### config.mk
export PLATFORM = asap7
export DESIGN_NAME = alu_exec_ctrl
export DESIGN_NICKNAME = d
export VERILOG_FILES = /design/src/rtl/alu_defs.sv /design/src/rtl/alu.sv /design/src/rtl/alu_exec_ctrl_regfile.sv /design/src/rtl/alu_exec_ctrl.sv
export SDC_FILE = /design/constraint.sdc
export NUM_CORES = 1
export LEC_CHECK = 0
export BUFFER_PORTS_ARGS = -buffer_cell BUFx2_ASAP7_75t_R
export CORE_AREA = 1 1 26.4 26.6
export CORNER = BC
export DETAILED_ROUTE_END_ITERATION = 7
export DIE_AREA = 0 0 27.4 27.6
export GPL_TIMING_DRIVEN = 0
export PLACE_DENSITY = 0.85
export SYNTH_ARGS = -nofsm -noshare
export SYNTH_HDL_FRONTEND = slang
export SYNTH_HIERARCHICAL = 1
export SYNTH_MINIMUM_KEEP_SIZE = 0
export SYNTH_SLANG_ARGS = --single-unit
export TNS_END_PERCENT = 100
### constraint.sdc
# times in ps, capacitances in fF
create_clock -name clk -period 655 [get_ports clk]
set_input_delay 65.5 -clock clk [delete_from_list [all_inputs] [get_ports clk]]
set_output_delay 65.5 -clock clk [all_outputs]
set_load 10 [all_outputs]
### src/rtl/alu_defs.sv
// Opcode constants, PSR flag bit positions and execute-stage FSM states
// shared by the ALU, its execute controller and the register file users.
package alu_defs;

    localparam logic [3:0] OP_NOP  = 4'b0000;
    localparam logic [3:0] OP_AND  = 4'b0001;
    localparam logic [3:0] OP_OR   = 4'b0010;
    localparam logic [3:0] OP_XOR  = 4'b0011;
    localparam logic [3:0] OP_LSH  = 4'b0100;
    localparam logic [3:0] OP_ADD  = 4'b0101;
    localparam logic [3:0] OP_ADDU = 4'b0110;
    localparam logic [3:0] OP_ADDC = 4'b0111;
    localparam logic [3:0] OP_NOT  = 4'b1000;
    localparam logic [3:0] OP_SUB  = 4'b1001;
    localparam logic [3:0] OP_SUBC = 4'b1010;
    localparam logic [3:0] OP_CMP  = 4'b1011;
    localparam logic [3:0] OP_ASHU = 4'b1100;

    localparam int unsigned FLAG_Z = 4;
    localparam int unsigned FLAG_C = 3;
    localparam int unsigned FLAG_F = 2;
    localparam int unsigned FLAG_N = 1;
    localparam int unsigned FLAG_L = 0;

    typedef enum logic [1:0] {
        ST_IDLE,
        ST_EXEC,
        ST_WB
    } state_e;

    // Undefined opcodes fall through to 0 and therefore act as NOP.
    function automatic logic writes_reg(input logic [3:0] op);
        logic w;
        case (op)
            OP_AND, OP_OR, OP_XOR, OP_LSH, OP_ADD, OP_ADDU, OP_ADDC,
            OP_NOT, OP_SUB, OP_SUBC, OP_ASHU: w = 1'b1;
            default:                          w = 1'b0;
        endcase
        return w;
    endfunction

    function automatic logic sets_flags(input logic [3:0] op);
        logic s;
        case (op)
            OP_ADD, OP_ADDU, OP_ADDC, OP_SUB, OP_SUBC, OP_CMP: s = 1'b1;
            default:                                           s = 1'b0;
        endcase
        return s;
    endfunction

endpackage

### src/rtl/alu.sv
// Combinational 16-bit ALU: logic, signed-amount shifts, add/sub with carry,
// compare; flags {Z,C,F,N,L}.
module alu
    import alu_defs::*;
#(
    parameter int unsigned WIDTH = 16
) (
    input  logic [3:0]       opcode,
    input  logic [WIDTH-1:0] a,
    input  logic [WIDTH-1:0] b,
    input  logic             cin,
    output logic [WIDTH-1:0] c,
    output logic [4:0]       flags
);

    logic             add_cin;
    logic             sub_cin;
    logic [WIDTH:0]   sum;
    logic [WIDTH:0]   diff;
    logic             add_ovf;
    logic             sub_ovf;
    logic [WIDTH-1:0] shamt;

    assign add_cin = (opcode == OP_ADDC) & cin;
    assign sub_cin = (opcode == OP_SUBC) & cin;
    assign sum     = {1'b0, a} + {1'b0, b} + (WIDTH + 1)'(add_cin);
    assign diff    = {1'b0, a} - {1'b0, b} - (WIDTH + 1)'(sub_cin);
    assign add_ovf = (a[WIDTH-1] == b[WIDTH-1]) && (sum[WIDTH-1] != a[WIDTH-1]);
    assign sub_ovf = (a[WIDTH-1] != b[WIDTH-1]) && (diff[WIDTH-1] != a[WIDTH-1]);
    // Shift magnitude; amounts of WIDTH or more flush the value out naturally.
    assign shamt   = b[WIDTH-1] ? (~b + 1'b1) : b;

    always_comb begin
        c     = '0;
        flags = '0;
        case (opcode)
            OP_AND: c = a & b;
            OP_OR:  c = a | b;
            OP_XOR: c = a ^ b;
            OP_NOT: c = ~a;
            OP_LSH: c = b[WIDTH-1] ? (a >> shamt) : (a << shamt);
            OP_ASHU: c = b[WIDTH-1] ? WIDTH'($signed(a) >>> shamt) : (a << shamt);
            OP_ADD, OP_ADDU, OP_ADDC: begin
                c             = sum[WIDTH-1:0];
                flags[FLAG_Z] = ~|sum[WIDTH-1:0];
                flags[FLAG_C] = sum[WIDTH];
                flags[FLAG_F] = (opcode != OP_ADDU) && add_ovf;
                flags[FLAG_N] = sum[WIDTH-1];
            end
            OP_SUB, OP_SUBC, OP_CMP: begin
                c             = diff[WIDTH-1:0];
                flags[FLAG_Z] = ~|diff[WIDTH-1:0];
                flags[FLAG_C] = diff[WIDTH];
                flags[FLAG_F] = sub_ovf;
                flags[FLAG_N] = $signed(a) < $signed(b);
                flags[FLAG_L] = a < b;
            end
            default: c = '0;
        endcase
    end

endmodule

### src/rtl/alu_exec_ctrl_regfile.sv
// Register file: synchronous write, two combinational read ports and a
// combinational debug port, synchronous clear on reset.
module regfile #(
    parameter int unsigned NREGS = 16,
    parameter int unsigned WIDTH = 16
) (
    input  logic             clk,
    input  logic             reset,
    input  logic             we,
    input  logic [3:0]       waddr,
    input  logic [WIDTH-1:0] wdata,
    input  logic [3:0]       raddr_a,
    output logic [WIDTH-1:0] rdata_a,
    input  logic [3:0]       raddr_b,
    output logic [WIDTH-1:0] rdata_b,
    input  logic [3:0]       dbg_addr,
    output logic [WIDTH-1:0] dbg_data
);

    logic [WIDTH-1:0] regs [NREGS];

    always_ff @(posedge clk) begin
        if (reset) begin
            for (int unsigned i = 0; i < NREGS; i++) begin
                regs[i] <= '0;
            end
        end else if (we) begin
            regs[waddr] <= wdata;
        end
    end

    assign rdata_a  = regs[raddr_a];
    assign rdata_b  = regs[raddr_b];
    assign dbg_data = regs[dbg_addr];

endmodule

### src/rtl/alu_exec_ctrl.sv
// Execute stage: accepts one instruction, reads operands, runs the ALU and
// writes back result and flags over a fixed IDLE -> EXEC -> WB sequence.
module alu_exec_ctrl
    import alu_defs::*;
#(
    parameter int unsigned NREGS = 16,
    parameter int unsigned WIDTH = 16
) (
    input  logic             clk,
    input  logic             reset,
    input  logic             in_valid,
    output logic             in_ready,
    input  logic [3:0]       op,
    input  logic [3:0]       rdest,
    input  logic [3:0]       rsrc,
    input  logic             use_imm,
    input  logic [WIDTH-1:0] imm,
    output logic             done,
    output logic [WIDTH-1:0] result,
    output logic [4:0]       psr,
    input  logic [3:0]       dbg_addr,
    output logic [WIDTH-1:0] dbg_data
);

    state_e           state;
    state_e           state_next;
    logic             accept;
    logic             load_ops;
    logic             wb;

    logic [3:0]       op_q;
    logic [3:0]       rdest_q;
    logic [3:0]       rsrc_q;
    logic             use_imm_q;
    logic [WIDTH-1:0] imm_q;
    logic [WIDTH-1:0] opa_q;
    logic [WIDTH-1:0] opb_q;

    logic [WIDTH-1:0] rd_a;
    logic [WIDTH-1:0] rd_b;
    logic [WIDTH-1:0] src;
    logic [WIDTH-1:0] alu_c;
    logic [4:0]       alu_flags;
    logic             rf_we;

    always_ff @(posedge clk) begin
        if (reset) begin
            state <= ST_IDLE;
        end else begin
            state <= state_next;
        end
    end

    always_comb begin
        state_next = state;
        in_ready   = 1'b0;
        accept     = 1'b0;
        load_ops   = 1'b0;
        wb         = 1'b0;
        case (state)
            ST_IDLE: begin
                in_ready = 1'b1;
                if (in_valid) begin
                    accept     = 1'b1;
                    state_next = ST_EXEC;
                end
            end
            ST_EXEC: begin
                load_ops   = 1'b1;
                state_next = ST_WB;
            end
            ST_WB: begin
                wb         = 1'b1;
                state_next = ST_IDLE;
            end
            default: state_next = ST_IDLE;
        endcase
    end

    assign src   = use_imm_q ? imm_q : rd_b;
    assign rf_we = wb && writes_reg(op_q);

    always_ff @(posedge clk) begin
        if (reset) begin
            op_q      <= '0;
            rdest_q   <= '0;
            rsrc_q    <= '0;
            use_imm_q <= 1'b0;
            imm_q     <= '0;
            opa_q     <= '0;
            opb_q     <= '0;
            done      <= 1'b0;
            result    <= '0;
            psr       <= '0;
        end else begin
            done <= wb;
            if (accept) begin
                op_q      <= op;
                rdest_q   <= rdest;
                rsrc_q    <= rsrc;
                use_imm_q <= use_imm;
                imm_q     <= imm;
            end
            // NOT is unary on the source operand, so it goes on the A side.
            if (load_ops) begin
                opa_q <= (op_q == OP_NOT) ? src : rd_a;
                opb_q <= src;
            end
            if (wb) begin
                result <= alu_c;
                if (sets_flags(op_q)) begin
                    psr <= alu_flags;
                end
            end
        end
    end

    regfile #(
        .NREGS(NREGS),
        .WIDTH(WIDTH)
    ) u_regfile (
        .clk     (clk),
        .reset   (reset),
        .we      (rf_we),
        .waddr   (rdest_q),
        .wdata   (alu_c),
        .raddr_a (rdest_q),
        .rdata_a (rd_a),
        .raddr_b (rsrc_q),
        .rdata_b (rd_b),
        .dbg_addr(dbg_addr),
        .dbg_data(dbg_data)
    );

    alu #(
        .WIDTH(WIDTH)
    ) u_alu (
        .opcode(op_q),
        .a     (opa_q),
        .b     (opb_q),
        .cin   (psr[FLAG_C]),
        .c     (alu_c),
        .flags (alu_flags)
    );

endmodule
# ---- Word-level counts from Yosys, hierarchy flattened
# Memories as Yosys holds them, arrays and structs flattened. A register that Yosys moved wholly into a read port is not among the register bits.
# Cells that the tools add are included.
dict set report op_classes {
  add_sub_neg 5
  multipliers 0
  bitwise_logic 7
  n_reduce_logical 14
  div 0
  eq_ne 20
  n_lt_le_gt_ge 2
  muxes 32
  shift 3
}
# cell count
set ops {}
lappend ops {{one-hot mux 16 bit (8 select lines)} 1}
lappend ops {{2-to-1 mux 16 bit} 6}
lappend ops {{OR reduction 16 bit} 3}
lappend ops {{less-than comparator 16 bit} 2}
lappend ops {{NOT 16 bit} 2}
lappend ops {{2-to-1 mux 4 bit} 7}
lappend ops {{equality test 4 bit, second input constant} 5}
lappend ops {{adder 16 x 16 -> 17 bit} 1}
lappend ops {{adder 17 x 1 -> 17 bit} 1}
lappend ops {{subtractor 16 x 16 -> 17 bit} 1}
lappend ops {{subtractor 17 x 1 -> 17 bit} 1}
lappend ops {{adder 16 x 1 -> 16 bit, second input constant} 1}
lappend ops {{bitwise AND 16 bit} 1}
lappend ops {{equality test 4 x 3 -> 1 bit, second input constant} 4}
lappend ops {{bitwise OR 16 bit} 1}
lappend ops {{left shift 16 x 16 -> 16 bit} 1}
lappend ops {{>> shifter 16 x 16 -> 16 bit} 1}
lappend ops {{>>> shifter 16 x 16 -> 16 bit} 1}
lappend ops {{XOR 16 bit} 1}
lappend ops {{2-to-1 mux 1 bit} 15}
lappend ops {{equality test 4 x 2 -> 1 bit, second input constant} 2}
lappend ops {{one-hot mux 4 bit (2 select lines)} 1}
lappend ops {{OR reduction 3 bit} 2}
lappend ops {{OR reduction 6 bit} 1}
lappend ops {{14 further kinds} 21}
dict set report word_totals {
  memories 2
  output_inout_bits 39
  mem_bits_rw 256
  word_cells 96
  ff_bits 85
  latch_bits 0
  in_bits 36
  rom_bits 16
}
# memory depth word_bits read_ports rd_clocked_by_memory_dff wr line
set mem_list {}
lappend mem_list {u_regfile.regs 16 16 3 2 16 alu_exec_ctrl_regfile.sv:20} ;# logic [WIDTH-1:0] regs [NREGS];
lappend mem_list {{(name not given)} 16 1 1 1 0 alu_defs.sv:34} ;# case (op)

# ---- Logic depth before layout (Yosys ltp)
# Gate-level depths: netlist of run 1.
dict set report depth {
  ltp_word 8
  depth_mapped 24
  ltp_nobuf 23
}

# ---- Modules after synthesis
# The synthesis of run 1 kept the hierarchy.
# module cells_each area_each_um2 seq_area_each_um2 n_inst
set by_module_without_submodules {}
lappend by_module_without_submodules {regfile 2266 271.815 74.650 1}
lappend by_module_without_submodules {alu 811 82.187 0.000 1}
lappend by_module_without_submodules {alu_exec_ctrl 441 55.637 25.078 1}

# ---- Worst setup path before layout of run 1
# Ideal clock, no wire load.
dict set report synth_timing {
  path_kind {register to register}
  startpoint {register op_q[3]}
  endpoint {memory u_regfile.regs[0][14]}
  arrival_ps 516.0
  setup_ps 15.1
  path_stages_with_launch 25
  n_path_buf 2
  required_time_ps 639.9
  path_slack_ps 124.0
  synth_period_minus_slack_ps 531.0
  path_cell_list {DFFHQNx1 INVx2 BUFx2 INVx1 AND2x2 AND4x1 FAx1 FAx1 INVx1 FAx1 INVx1 FAx1 MAJx2 MAJx2 MAJx2 MAJx2 MAJx2 MAJx2 MAJx2 AO32x1 XNOR2x2 OA211x2 OAI21x1 BUFx2 OA21x2}
}
# item line
set synth_lines {}
lappend synth_lines {{start: declaration} alu_exec_ctrl.sv:31} ;# logic [3:0] op_q;
lappend synth_lines {{start signal: assignment} alu_exec_ctrl.sv:98} ;# op_q <= op;
lappend synth_lines {{end: declaration} alu_exec_ctrl_regfile.sv:20}

==> flow_metrics.tcl, run 1 <==
set metrics [dict create \
    num_rows 94 \
    tns_ps 0 \
    critical_path_class "reg2reg" \
    worst_pin_slew_ps 90.5 \
    worstHoldStart "imm[6]" \
    wl_per_cell_um 3.33 \
    hold_path_class "in2reg" \
    die_height_um 27.6 \
    p_comb_share_pct 39.4 \
    reg2reg_slack_ps 45 \
    yosys.area.top_type "DFFHQNx1" \
    syn_area_sq_um 410 \
    postLayoutCellArea_sq_um 430 \
    crit_start "op_q[3]" \
    async_reset_ff_share_pct 0 \
    peakVddDrop_v 0.00383 \
    yosys_warnings 34 \
    seq_power_share_pct 35.5 \
    ctsHtreeMaxLevel 1 \
    synth_top_area_share_pct 24.3 \
    crit_required_ps 719 \
    vias 36000 \
    syn_area_per_cell_sq_um 0.116 \
    ys_ff_latch 342 \
    p_sw_mw 0.831 \
    crit_path_end "u_regfile/regs[2][14]" \
    clkTransAtPathRegs_ps 16 \
    critPathMaxFanout 10 \
    endpoint_kind "register" \
    synthTopCellsByArea "DFFHQNx1, OA211x2, NAND2x1" \
    core-area_sq_um 643 \
    grt_pass1_vias 30200 \
    vias_per_cell 9.32 \
    grt_pass1_wl_um 18100 \
    cts_sinks 342 \
    timing.rr.start "op_q[3]" \
    clockPowerShare_pct 25.1 \
    post_cts_resized 0 \
    post-route-period-util_pct 93.1 \
    crit_path_start_kind "register" \
    rsz0062_at_grt "false" \
    setup_violations 0 \
    clk_latency_ps 73 \
    multiInputGateArea_sq_um 263 \
    period_needed_ps 610 \
    placed_cell_area_sq_um 422 \
    num_antenna_cells 0 \
    start_util_pct 63.7 \
    drv_cap 0 \
    ff_latch_area_sq_um 99.7 \
    route.detailed.drc 0 \
    drive_above_1_share_pct 42.9 \
    leakage_nw 321 \
    p_per_area_nw_per_um2 5390 \
    grt_max_degree 28 \
    port_buffers 73 \
    nets 3654 \
    r2r_end "u_regfile/regs[2][14]" \
    swShare_pct 35.9 \
    ant_nets 0 \
    ys.flop_type "DFFHQNx1" \
    finalHoldViolCount 0 \
    syn_to_final_growth_pct 4.92 \
    cts_root_buf "BUFx8" \
    cts_setup_buffers 0 \
    drtPass1Iterations 5 \
    seq_area_frac_synth_pct 24.3 \
    gr-total-overflow 0 \
    io_pins 75 \
    slew_headroom_pct 71.7 \
    yosysUniqueCellTypes 49 \
    slew_viol_final 0 \
    numCtsBuffers 19 \
    p_int_mw 1.48 \
    syn_nets 3560 \
    die_area_sq_um 756 \
    cts_tree "done" \
    grt_usage_pct 19.4 \
    gp_congestion 0.814 \
    grt_use_m2_pct 41.7 \
    layout_common_cells "OA211x2, NAND2x1, DFFHQNx1, BUFx2, INVx1" \
    dpl.hpwl_um 10400 \
    worstPathArrival_ps 674 \
    synthCells 3518 \
    grt_busiest_layer "M2" \
    clock_skew_ps 8.55 \
    initialDrtViolationCount 1340 \
    die_w_um 27.4 \
    holdBufCountCts 0 \
    status "complete, no violations" \
    reg2reg_depth 24 \
    routed_wl_um 12900 \
    final_common_cell "OA211x2" \
    clk_path_buf_depth 3 \
    use_m4_pct 7.50 \
    timing.fmax_mhz 1640 \
    use_m3_pct 38.0 \
    fill_cells 3625 \
]
==> worst min path at each step <==
stage | endpoint | slack [ps] | depth (start not counted)
floorplan | u_regfile/regs[12][0] | 45 | 2
global placement | u_regfile/regs[1][2] | 46 | 2
detailed placement | u_regfile/regs[0][3] | 46 | 2
CTS | imm_q[10] | 9 | 2
global route | imm_q[6] | 8 | 2
finish | imm_q[6] | 13 | 2
==> layer usage <==
layer  up-vias  share of wire (%)  routed length, um
M6          14               0.30                 39
M2       18700                 30               3830
M4         504                 18               2260
M5          40                6.1                780
M1       12700                  -                  -
M7           -               0.64                 82
M3        3961                 46               5870
==> per-stage QoR <==
stage / instances / power (mW) / hold WS, ps / utilization (%) / worst slack, ps
2_1_floorplan: 3518 / 1.59 / 44.9 / - / 124
3_3_place_gp: 3827 / 1.73 / 45.7 / 65.6 / 67.3
3_5_place_dp: 3827 / 1.74 / 46.0 / 65.6 / 64.1
4_1_cts: 3857 / 2.29 / 8.85 / 66.9 / 60.1
5_1_grt: 3857 / 2.34 / 8.16 / 66.9 / 36.2
6_report: 3857 / 2.31 / 12.7 / 66.9 / 45.4
==> layout make-up <==
class,instances,share of cell area (%)
inverters,321,3.29
plain buffers,366,7.71
repair buffers,73,1.24
clock inverters,8,0.434
multi-input cells,2489,61.1
clock buffers,22,1.41
well taps,236,1.60
flip-flops and latches,342,23.2
==> power groups by stage <==
stage	sequential [mW]	clock (mW)	combinational [mW]
2_1_floorplan	0.846	0	0.742
3_3_place_gp	0.848	0	0.884
3_5_place_dp	0.849	0	0.888
4_1_cts	0.822	0.578	0.890
5_1_grt	0.821	0.600	0.924
6_report	0.822	0.581	0.912
==> logic make-up (layout without fill, tap and decap cells) <==
kind of cell | Yosys count | count (layout) | share of synthesized area (%)
adder cells (fa/ha/maj) | 32 | 32 | 1.13
flip-flops | 342 | 342 | 24.3
AND/OR/NAND/NOR | 1022 | 1022 | 22.9
AO/OA/AOI/OAI | 1368 | 1368 | 37.5
buffers and inverters | 687 | 790 | 11.5
XOR/XNOR | 67 | 67 | 2.62
==> state kept, by name (all words and copies together), names as in the netlist, named ones only <==
signal and count:
done 1, opa_q 16, result 16, imm_q 16, state 2, op_q 4
use_imm_q 1, opb_q 16, psr 5, u_regfile/regs 256, rsrc_q 4, rdest_q 4
==> worst max-delay path, cell delays in order (launching register included) <==
cell and delay, ps:
DFFHQNx1 50, INVx2 13, BUFx2 26, INVx1 15, AND2x2 28, AND4x1 21
FAx1 21, FAx1 19, INVx1 14, FAx1 20, INVx1 17, FAx1 23
MAJx2 27, MAJx2 22, MAJx2 21, MAJx2 22, MAJx2 21, MAJx2 22
MAJx2 22, AO32x1 28, XNOR2x2 24, OA211x2 20, OAI21x1 26, BUFx2 36
OA21x2 22
==> synth_stat cells (16+ instances only) <==
cell and count:
OR2x2 32, BUFx3 48, NAND2x1 469, AND3x1 158, XNOR2x2 52, AND2x4 44, OA21x2 206, BUFx4f 16
AND4x1 21, AND2x2 94, AO21x1 309, MAJx2 26, BUFx6f 25, DFFHQNx1 342, BUFx2 260, AO221x1 31
INVx1 315, OAI22x1 32, BUFx12f 17, OR3x1 41, OA33x2 92, OA211x2 501, NOR2x1 127, OAI21x1 140
Power figures use the tool's default switching activity.
==> inputs of run 2 (changes only) <==
--- a/config.mk
+++ b/config.mk
@@ -8,10 +8,11 @@
 export BUFFER_PORTS_ARGS = -buffer_cell BUFx2_ASAP7_75t_R
 export CORE_AREA = 1 1 26.4 26.6
 export CORNER = BC
+export CTS_CLUSTER_DIAMETER = 5
 export DETAILED_ROUTE_END_ITERATION = 7
 export DIE_AREA = 0 0 27.4 27.6
 export GPL_TIMING_DRIVEN = 0
-export PLACE_DENSITY = 0.85
+export PLACE_DENSITY = 0.92
 export SYNTH_ARGS = -nofsm -noshare
 export SYNTH_HDL_FRONTEND = slang
 export SYNTH_HIERARCHICAL = 1
==> run 2 against run 1 <==
  * Clock skew rose by 1.9 ps
  * Critical endpoint is now u_regfile/regs[0][14]
  * Highest routed layer unchanged
  * Worst hold slack worse by 5.2 ps
  * Combinational power grew 0.4%
  * Flip-flop and latch count did not move
  * Sequential power is essentially flat
  * Clock power is 77% higher
  * Core utilization up 1.7 points
  * Die area is the same
==> flow_metrics.tcl, run 2 (same netlist as run 1, synthesis figures left out) <==
set metrics [dict create \
    stdcell_count 3897 \
    initialDrtViolationCount 1440 \
    endpoint_kind "register" \
    routed_wl_um 13000 \
    top_register "u_regfile/regs" \
    peakVddDrop_v 0.00348 \
    post-route-period-util_pct 93.8 \
    core-area_sq_um 643 \
    cts_root_buf "BUFx8" \
    p_sw_mw 0.982 \
    crit_path_top_delay_cell "DFFHQNx1" \
    port_buffers 73 \
    final_common_cell "OA211x2" \
    seq_power_share_pct 29.8 \
    post-route-util_pct 68.5 \
    hold_path_class "in2reg" \
    layout_common_cells "OA211x2, NAND2x1, DFFHQNx1, BUFx2, INVx1" \
    cts_setup_buffers 0 \
    critPathMaxFanout 10 \
    rsz0062_at_grt "false" \
    cpPeakStageDelay_ps 49 \
    clk_latency_ps 78 \
    cts_sinks 342 \
    clkTransAtPathRegs_ps 12 \
    grt_usage_pct 19.5 \
    grt_pass1_wl_um 18300 \
    tns_ps 0 \
    gp_congestion 0.807 \
    clk_path_buf_depth 3 \
    dpl.hpwl_um 10200 \
    dp.cells 3827 \
    setup_violations 0 \
    slew_viol_final 0 \
    numCtsBuffers 38 \
    num_antenna_cells 0 \
    finalHoldViolCount 0 \
    grt_pass1_vias 31200 \
    critPathBufInv 6 \
    p_comb_share_pct 33.1 \
    crit_path_start_kind "register" \
    clock_skew_ps 10.5 \
    fill_cells 3211 \
    drv_cap 0 \
    post_cts_resized 0 \
    worstPathArrival_ps 680 \
    vias 36900 \
    grt_max_degree 19 \
    p_per_area_nw_per_um2 6280 \
    leakage_nw 330 \
    critPathTopFamily "adder cells" \
    die_w_um 27.4 \
    ctsHtreeMaxLevel 2 \
    timing.fmax_mhz 1630 \
    period_needed_ps 615 \
    slew_headroom_pct 73.4 \
    num_rows 94 \
    wl_per_cell_um 3.33 \
    syn_to_final_growth_pct 7.52 \
    crit_required_ps 721 \
    critical_path_class "reg2reg" \
    ant_nets 0 \
    nets 3673 \
    drtPass1Iterations 7 \
    cts_tree "done" \
    drive_above_1_share_pct 43.6 \
    largest_reg_flops 256 \
    cpMostUsedCell "MAJx2" \
    clockPowerShare_pct 37.1 \
    gr-total-overflow 0 \
    p_int_mw 1.78 \
    start_util_pct 63.7 \
    worst_pin_slew_ps 85.1 \
    die_height_um 27.6 \
    vias_per_cell 9.47 \
    status "complete, no violations" \
    crit_chain "INVx2, BUFx2, INVx1, AND2x2, AND4x1, FAx1, FAx1, INVx1, FAx1, INVx1, FAx1, MAJx2, MAJx2, MAJx2, MAJx2, MAJx2, MAJx2, MAJx2, AO32x1, XNOR2x2, OA211x2, OAI21x1, BUFx2, OA21x2" \
    die_area_sq_um 756 \
    io_pins 75 \
    route.detailed.drc 0 \
    swShare_pct 35.5 \
    holdBufCountCts 0 \
]
## run 2: changes by cell type in the layout (fill, tap and decap cells not counted), sizes merged
cell,previous run,this run
INV,325,337
BUF,461,481
CKINVDC,4,12
## run 2: stage by stage
| step | cell area, sq um | total power [mW] | hold slack (ps) | setup WS [ps] |
|---|---|---|---|---|
| after floorplan | 410 | 1.59 | 44.9 | 124 |
| after global placement | 422 | 1.73 | 45.7 | 66.3 |
| after detailed placement | 422 | 1.73 | 46.0 | 63.2 |
| after CTS | 440 | 2.74 | 5.10 | 54.3 |
| after global routing | 440 | 2.80 | 3.28 | 31.7 |
| final | 440 | 2.77 | 7.48 | 40.4 |
## run 2: area by class of cell
class / count / area, sq um / area share [%]
buffer: 366 / 33.1 / 7.52
inverter: 321 / 14.1 / 3.21
multi-input combinational: 2489 / 263 / 59.6
timing repair buffer: 73 / 5.32 / 1.21
clock buffer: 42 / 12.0 / 2.72
clock inverter: 28 / 6.60 / 1.50
sequential: 342 / 99.7 / 22.6
tap: 236 / 6.88 / 1.56
## run 2: path summary, 6_finish.rpt
path | startpoint | to | slack (ps) | cells past startpoint
worst max-delay path | op_q[3] | u_regfile/regs[0][14] | 40 | 24
worst min-delay path | imm[0] | imm_q[0] | 7 | 2
worst max register to register | op_q[3] | u_regfile/regs[0][14] | 40 | 24
worst min register to register | u_regfile/regs[0][0] | u_regfile/regs[0][0] | 46 | 2
## run 2: metal layers
layer | track usage [%] | vias to the layer above | wire length, um
M7 | 1.70 | - | 130
M6 | 0.690 | 26 | 85
M5 | 7.60 | 78 | 853
M4 | 7.21 | 662 | 2390
M3 | 38.2 | 4400 | 5870
M2 | 41.2 | 19000 | 3660
M1 | - | 12800 | -
## run 2: power groups by stage
| stage | clock network (mW) | registers [mW] | logic, mW |
|---|---|---|---|
| after floorplan | 0 | 0.846 | 0.742 |
| after global placement | 0 | 0.848 | 0.881 |
| after detailed placement | 0 | 0.848 | 0.887 |
| after CTS | 1.02 | 0.825 | 0.891 |
| after global routing | 1.05 | 0.825 | 0.925 |
| final | 1.03 | 0.825 | 0.916 |
==> inputs of run 3 (changes only) <==
--- a/config.mk
+++ b/config.mk
@@ -5,12 +5,13 @@
 export SDC_FILE = /design/constraint.sdc
 export NUM_CORES = 1
 export LEC_CHECK = 0
+export ABC_AREA = 1
 export BUFFER_PORTS_ARGS = -buffer_cell BUFx2_ASAP7_75t_R
-export CORE_AREA = 1 1 26.4 26.6
+export CORE_AREA = 1 1 28.2 28.4
 export CORNER = BC
 export CTS_CLUSTER_DIAMETER = 5
 export DETAILED_ROUTE_END_ITERATION = 7
-export DIE_AREA = 0 0 27.4 27.6
+export DIE_AREA = 0 0 29.2 29.4
 export GPL_TIMING_DRIVEN = 0
 export PLACE_DENSITY = 0.92
 export SYNTH_ARGS = -nofsm -noshare
==> run 3 against run 2 <==
  * Clock power is essentially flat
  * Wire length increased by 24%
  * Count of clock-buffer cells in the layout is 5 higher
  * Largest power group is now combinational logic
==> flow_metrics.tcl, run 3 <==
set metrics [dict create \
    p_per_area_nw_per_um2 5940 \
    final.setup.worst_slack_ps 90.8 \
    crit_path_start_kind "register" \
    grt_usage_pct 21.6 \
    leakage_nw 314 \
    io_pins 75 \
    critPathMaxFanout 10 \
    slew_headroom_pct 70.3 \
    seq_power_share_pct 27.7 \
    ys.flop_type "DFFHQNx1" \
    slew_viol_final 0 \
    die_height_um 29.4 \
    synth_commonest_cells "AOI21x1, OAI21x1, NAND2x1, DFFHQNx1" \
    p_sw_mw 1.22 \
    cts_sinks 342 \
    period_needed_ps 564 \
    syn_nets 3976 \
    num_rows 101 \
    dpl.hpwl_um 12100 \
    vias_per_cell 9.46 \
    wl_per_cell_um 3.71 \
    largest_reg_flops 256 \
    gr-total-overflow 0 \
    reg2reg_depth 26 \
    routed_wl_um 16100 \
    holdBufCountCts 0 \
    swShare_pct 41.0 \
    initialDrtViolationCount 1014 \
    nets 4088 \
    fill_cells 3449 \
    numCtsBuffers 39 \
    clockPowerShare_pct 35.3 \
    grt_pass1_vias 35200 \
    post_cts_resized 0 \
    crit_required_ps 712 \
    crit_start "op_q[3]" \
    clkTransAtPathRegs_ps 11 \
    async_reset_ff_share_pct 0 \
    die_w_um 29.2 \
    timing.fmax_mhz 1770 \
    port_buffers 71 \
    die_area_sq_um 858 \
    crit_path_end "u_regfile/regs[12][14]" \
    grt_pass1_wl_um 22300 \
    stdcell_count 4330 \
    preCtsSetupSlack_ps 107 \
    ys_ff_latch 342 \
    timing.rr.start "op_q[3]" \
    clk_path_buf_depth 3 \
    synth_top_area_share_pct 21.4 \
    hold_path_class "in2reg" \
    vias 40900 \
    drtPass1Iterations 4 \
    clk_latency_ps 74 \
    cpPeakStageDelay_ps 46 \
    final_common_cell "AOI21x1" \
    setup_violations 0 \
    post-route-util_pct 67.3 \
    core-area_sq_um 741 \
    yosys_warnings 34 \
    synthTopCellsByArea "DFFHQNx1, AOI21x1, OAI21x1" \
    cts_root_buf "BUFx8" \
    postLayoutCellArea_sq_um 498 \
    placed_cell_area_sq_um 479 \
    endpoint_kind "register" \
    critical_path_class "reg2reg" \
    num_antenna_cells 0 \
    p_comb_share_pct 37.0 \
    grt_max_degree 21 \
    seq_area_frac_synth_pct 21.4 \
    drv_cap 0 \
    yosysUniqueCellTypes 47 \
    top_register "u_regfile/regs" \
    finalHoldViolCount 0 \
    reg2reg_slack_ps 91 \
    peakVddDrop_v 0.00594 \
    cts_tree "done" \
    clock_skew_ps 7.53 \
    synthMostInstantiatedCell "AOI21x1" \
    rsz0062_at_grt "false" \
    worstPathArrival_ps 621 \
    synthCells 3934 \
    ant_nets 0 \
    syn_area_sq_um 467 \
    r2r_end "u_regfile/regs[12][14]" \
    layout_common_cells "AOI21x1, OAI21x1, NAND2x1, DFFHQNx1, BUFx2" \
    post-route-period-util_pct 86.1 \
    syn_area_per_cell_sq_um 0.119 \
    start_util_pct 63.0 \
    yosys.area.top_type "DFFHQNx1" \
    drive_above_1_share_pct 21.3 \
    worst_pin_slew_ps 95.0 \
    tns_ps 0 \
    syn_to_final_growth_pct 6.73 \
    crit_path_top_delay_cell "DFFHQNx1" \
    gp_congestion 0.764 \
    ctsHtreeMaxLevel 2 \
    dp.cells 4258 \
    p_int_mw 1.75 \
    status "complete, no violations" \
    cts_setup_buffers 0 \
    route.detailed.drc 0 \
]
-- run 3: changes by cell type in the layout (fill, tap and decap cells not counted), moves of 129 or more --
cell | before | now
NAND3x1 | 3 | 222
OAI21x1 | 140 | 558
OA211x2 | 501 | 43
AO21x1 | 309 | 180
AOI21x1 | 14 | 644
NOR2x1 | 127 | 268
-- run 3: critical path, delay by kind of cell (launching register included) --
family	cells	cell delay [ps]
adder cells (fa/ha/maj)	4	84
AND/OR/NAND/NOR	9	154
AO/OA/AOI/OAI	7	108
buffers and inverters	6	137
flip-flops	1	46
-- run 3: worst min-delay path by stage --
stage                           from                    end  slack [ps]  cells past startpoint
2_1_floorplan  u_regfile/regs[2][15]  u_regfile/regs[2][15]          34                      1
3_3_place_gp   u_regfile/regs[13][3]  u_regfile/regs[13][3]          35                      1
3_5_place_dp    u_regfile/regs[2][9]   u_regfile/regs[2][9]          35                      1
4_1_cts                        op[1]                op_q[1]           8                      3
5_1_grt                        op[1]                op_q[1]           8                      3
6_report                       op[1]                op_q[1]          11                      3
-- run 3: layout make-up --
cell class                 count  area, sq um  share of cell area, %
buffer                       351         30.6                   6.14
clock buffer                  47         12.9                   2.58
clock inverter                25         6.02                   1.21
inverter                     297         13.5                   2.72
multi-input combinational   2944          323                   64.8
sequential                   342         99.7                   20.0
tap                          253         7.38                   1.48
timing repair buffer          71         5.18                   1.04
-- run 3: cells by family (layout without fill, tap and decap cells) --
| kind of cell | Yosys count | count (layout) | synth area share [%] |
|---|---|---|---|
| AOI/OAI and AO/OA | 1553 | 1553 | 37.6 |
| and+or+nand+nor | 1325 | 1325 | 29.3 |
| buffers and inverters | 648 | 791 | 9.45 |
| DFF | 342 | 342 | 21.4 |
| xor gates and xnor gates | 50 | 50 | 1.72 |
| adders and majority gates | 16 | 16 | 0.543 |
-- run 3: per-stage QoR --
| step | hold WS (ps) | power (mW) |
|---|---|---|
| 2_1_floorplan | 34.1 | 1.73 |
| 3_3_place_gp | 34.7 | 1.89 |
| 3_5_place_dp | 35.0 | 1.90 |
| 4_1_cts | 8.40 | 2.92 |
| 5_1_grt | 8.45 | 2.99 |
| 6_report | 11.0 | 2.96 |
-- run 3: power by group through the flow --
stage,clock (mW),combinational (mW),sequential (mW)
finish,1.05,1.10,0.820
global route,1.07,1.10,0.819
CTS,1.04,1.06,0.821
detailed placement,0,1.06,0.843
global placement,0,1.05,0.843
floorplan,0,0.883,0.842
-- run 3: metal layers --
| layer | vias up | track usage (%) | wire length [um] |
|---|---|---|---|
| M1 | 13500 | - | - |
| M2 | 21000 | 42.6 | 4120 |
| M3 | 5039 | 41.5 | 7140 |
| M4 | 1168 | 13.4 | 3450 |
| M5 | 166 | 8.79 | 1170 |
| M6 | 22 | 0.328 | 166 |
| M7 | - | 0.104 | 21 |
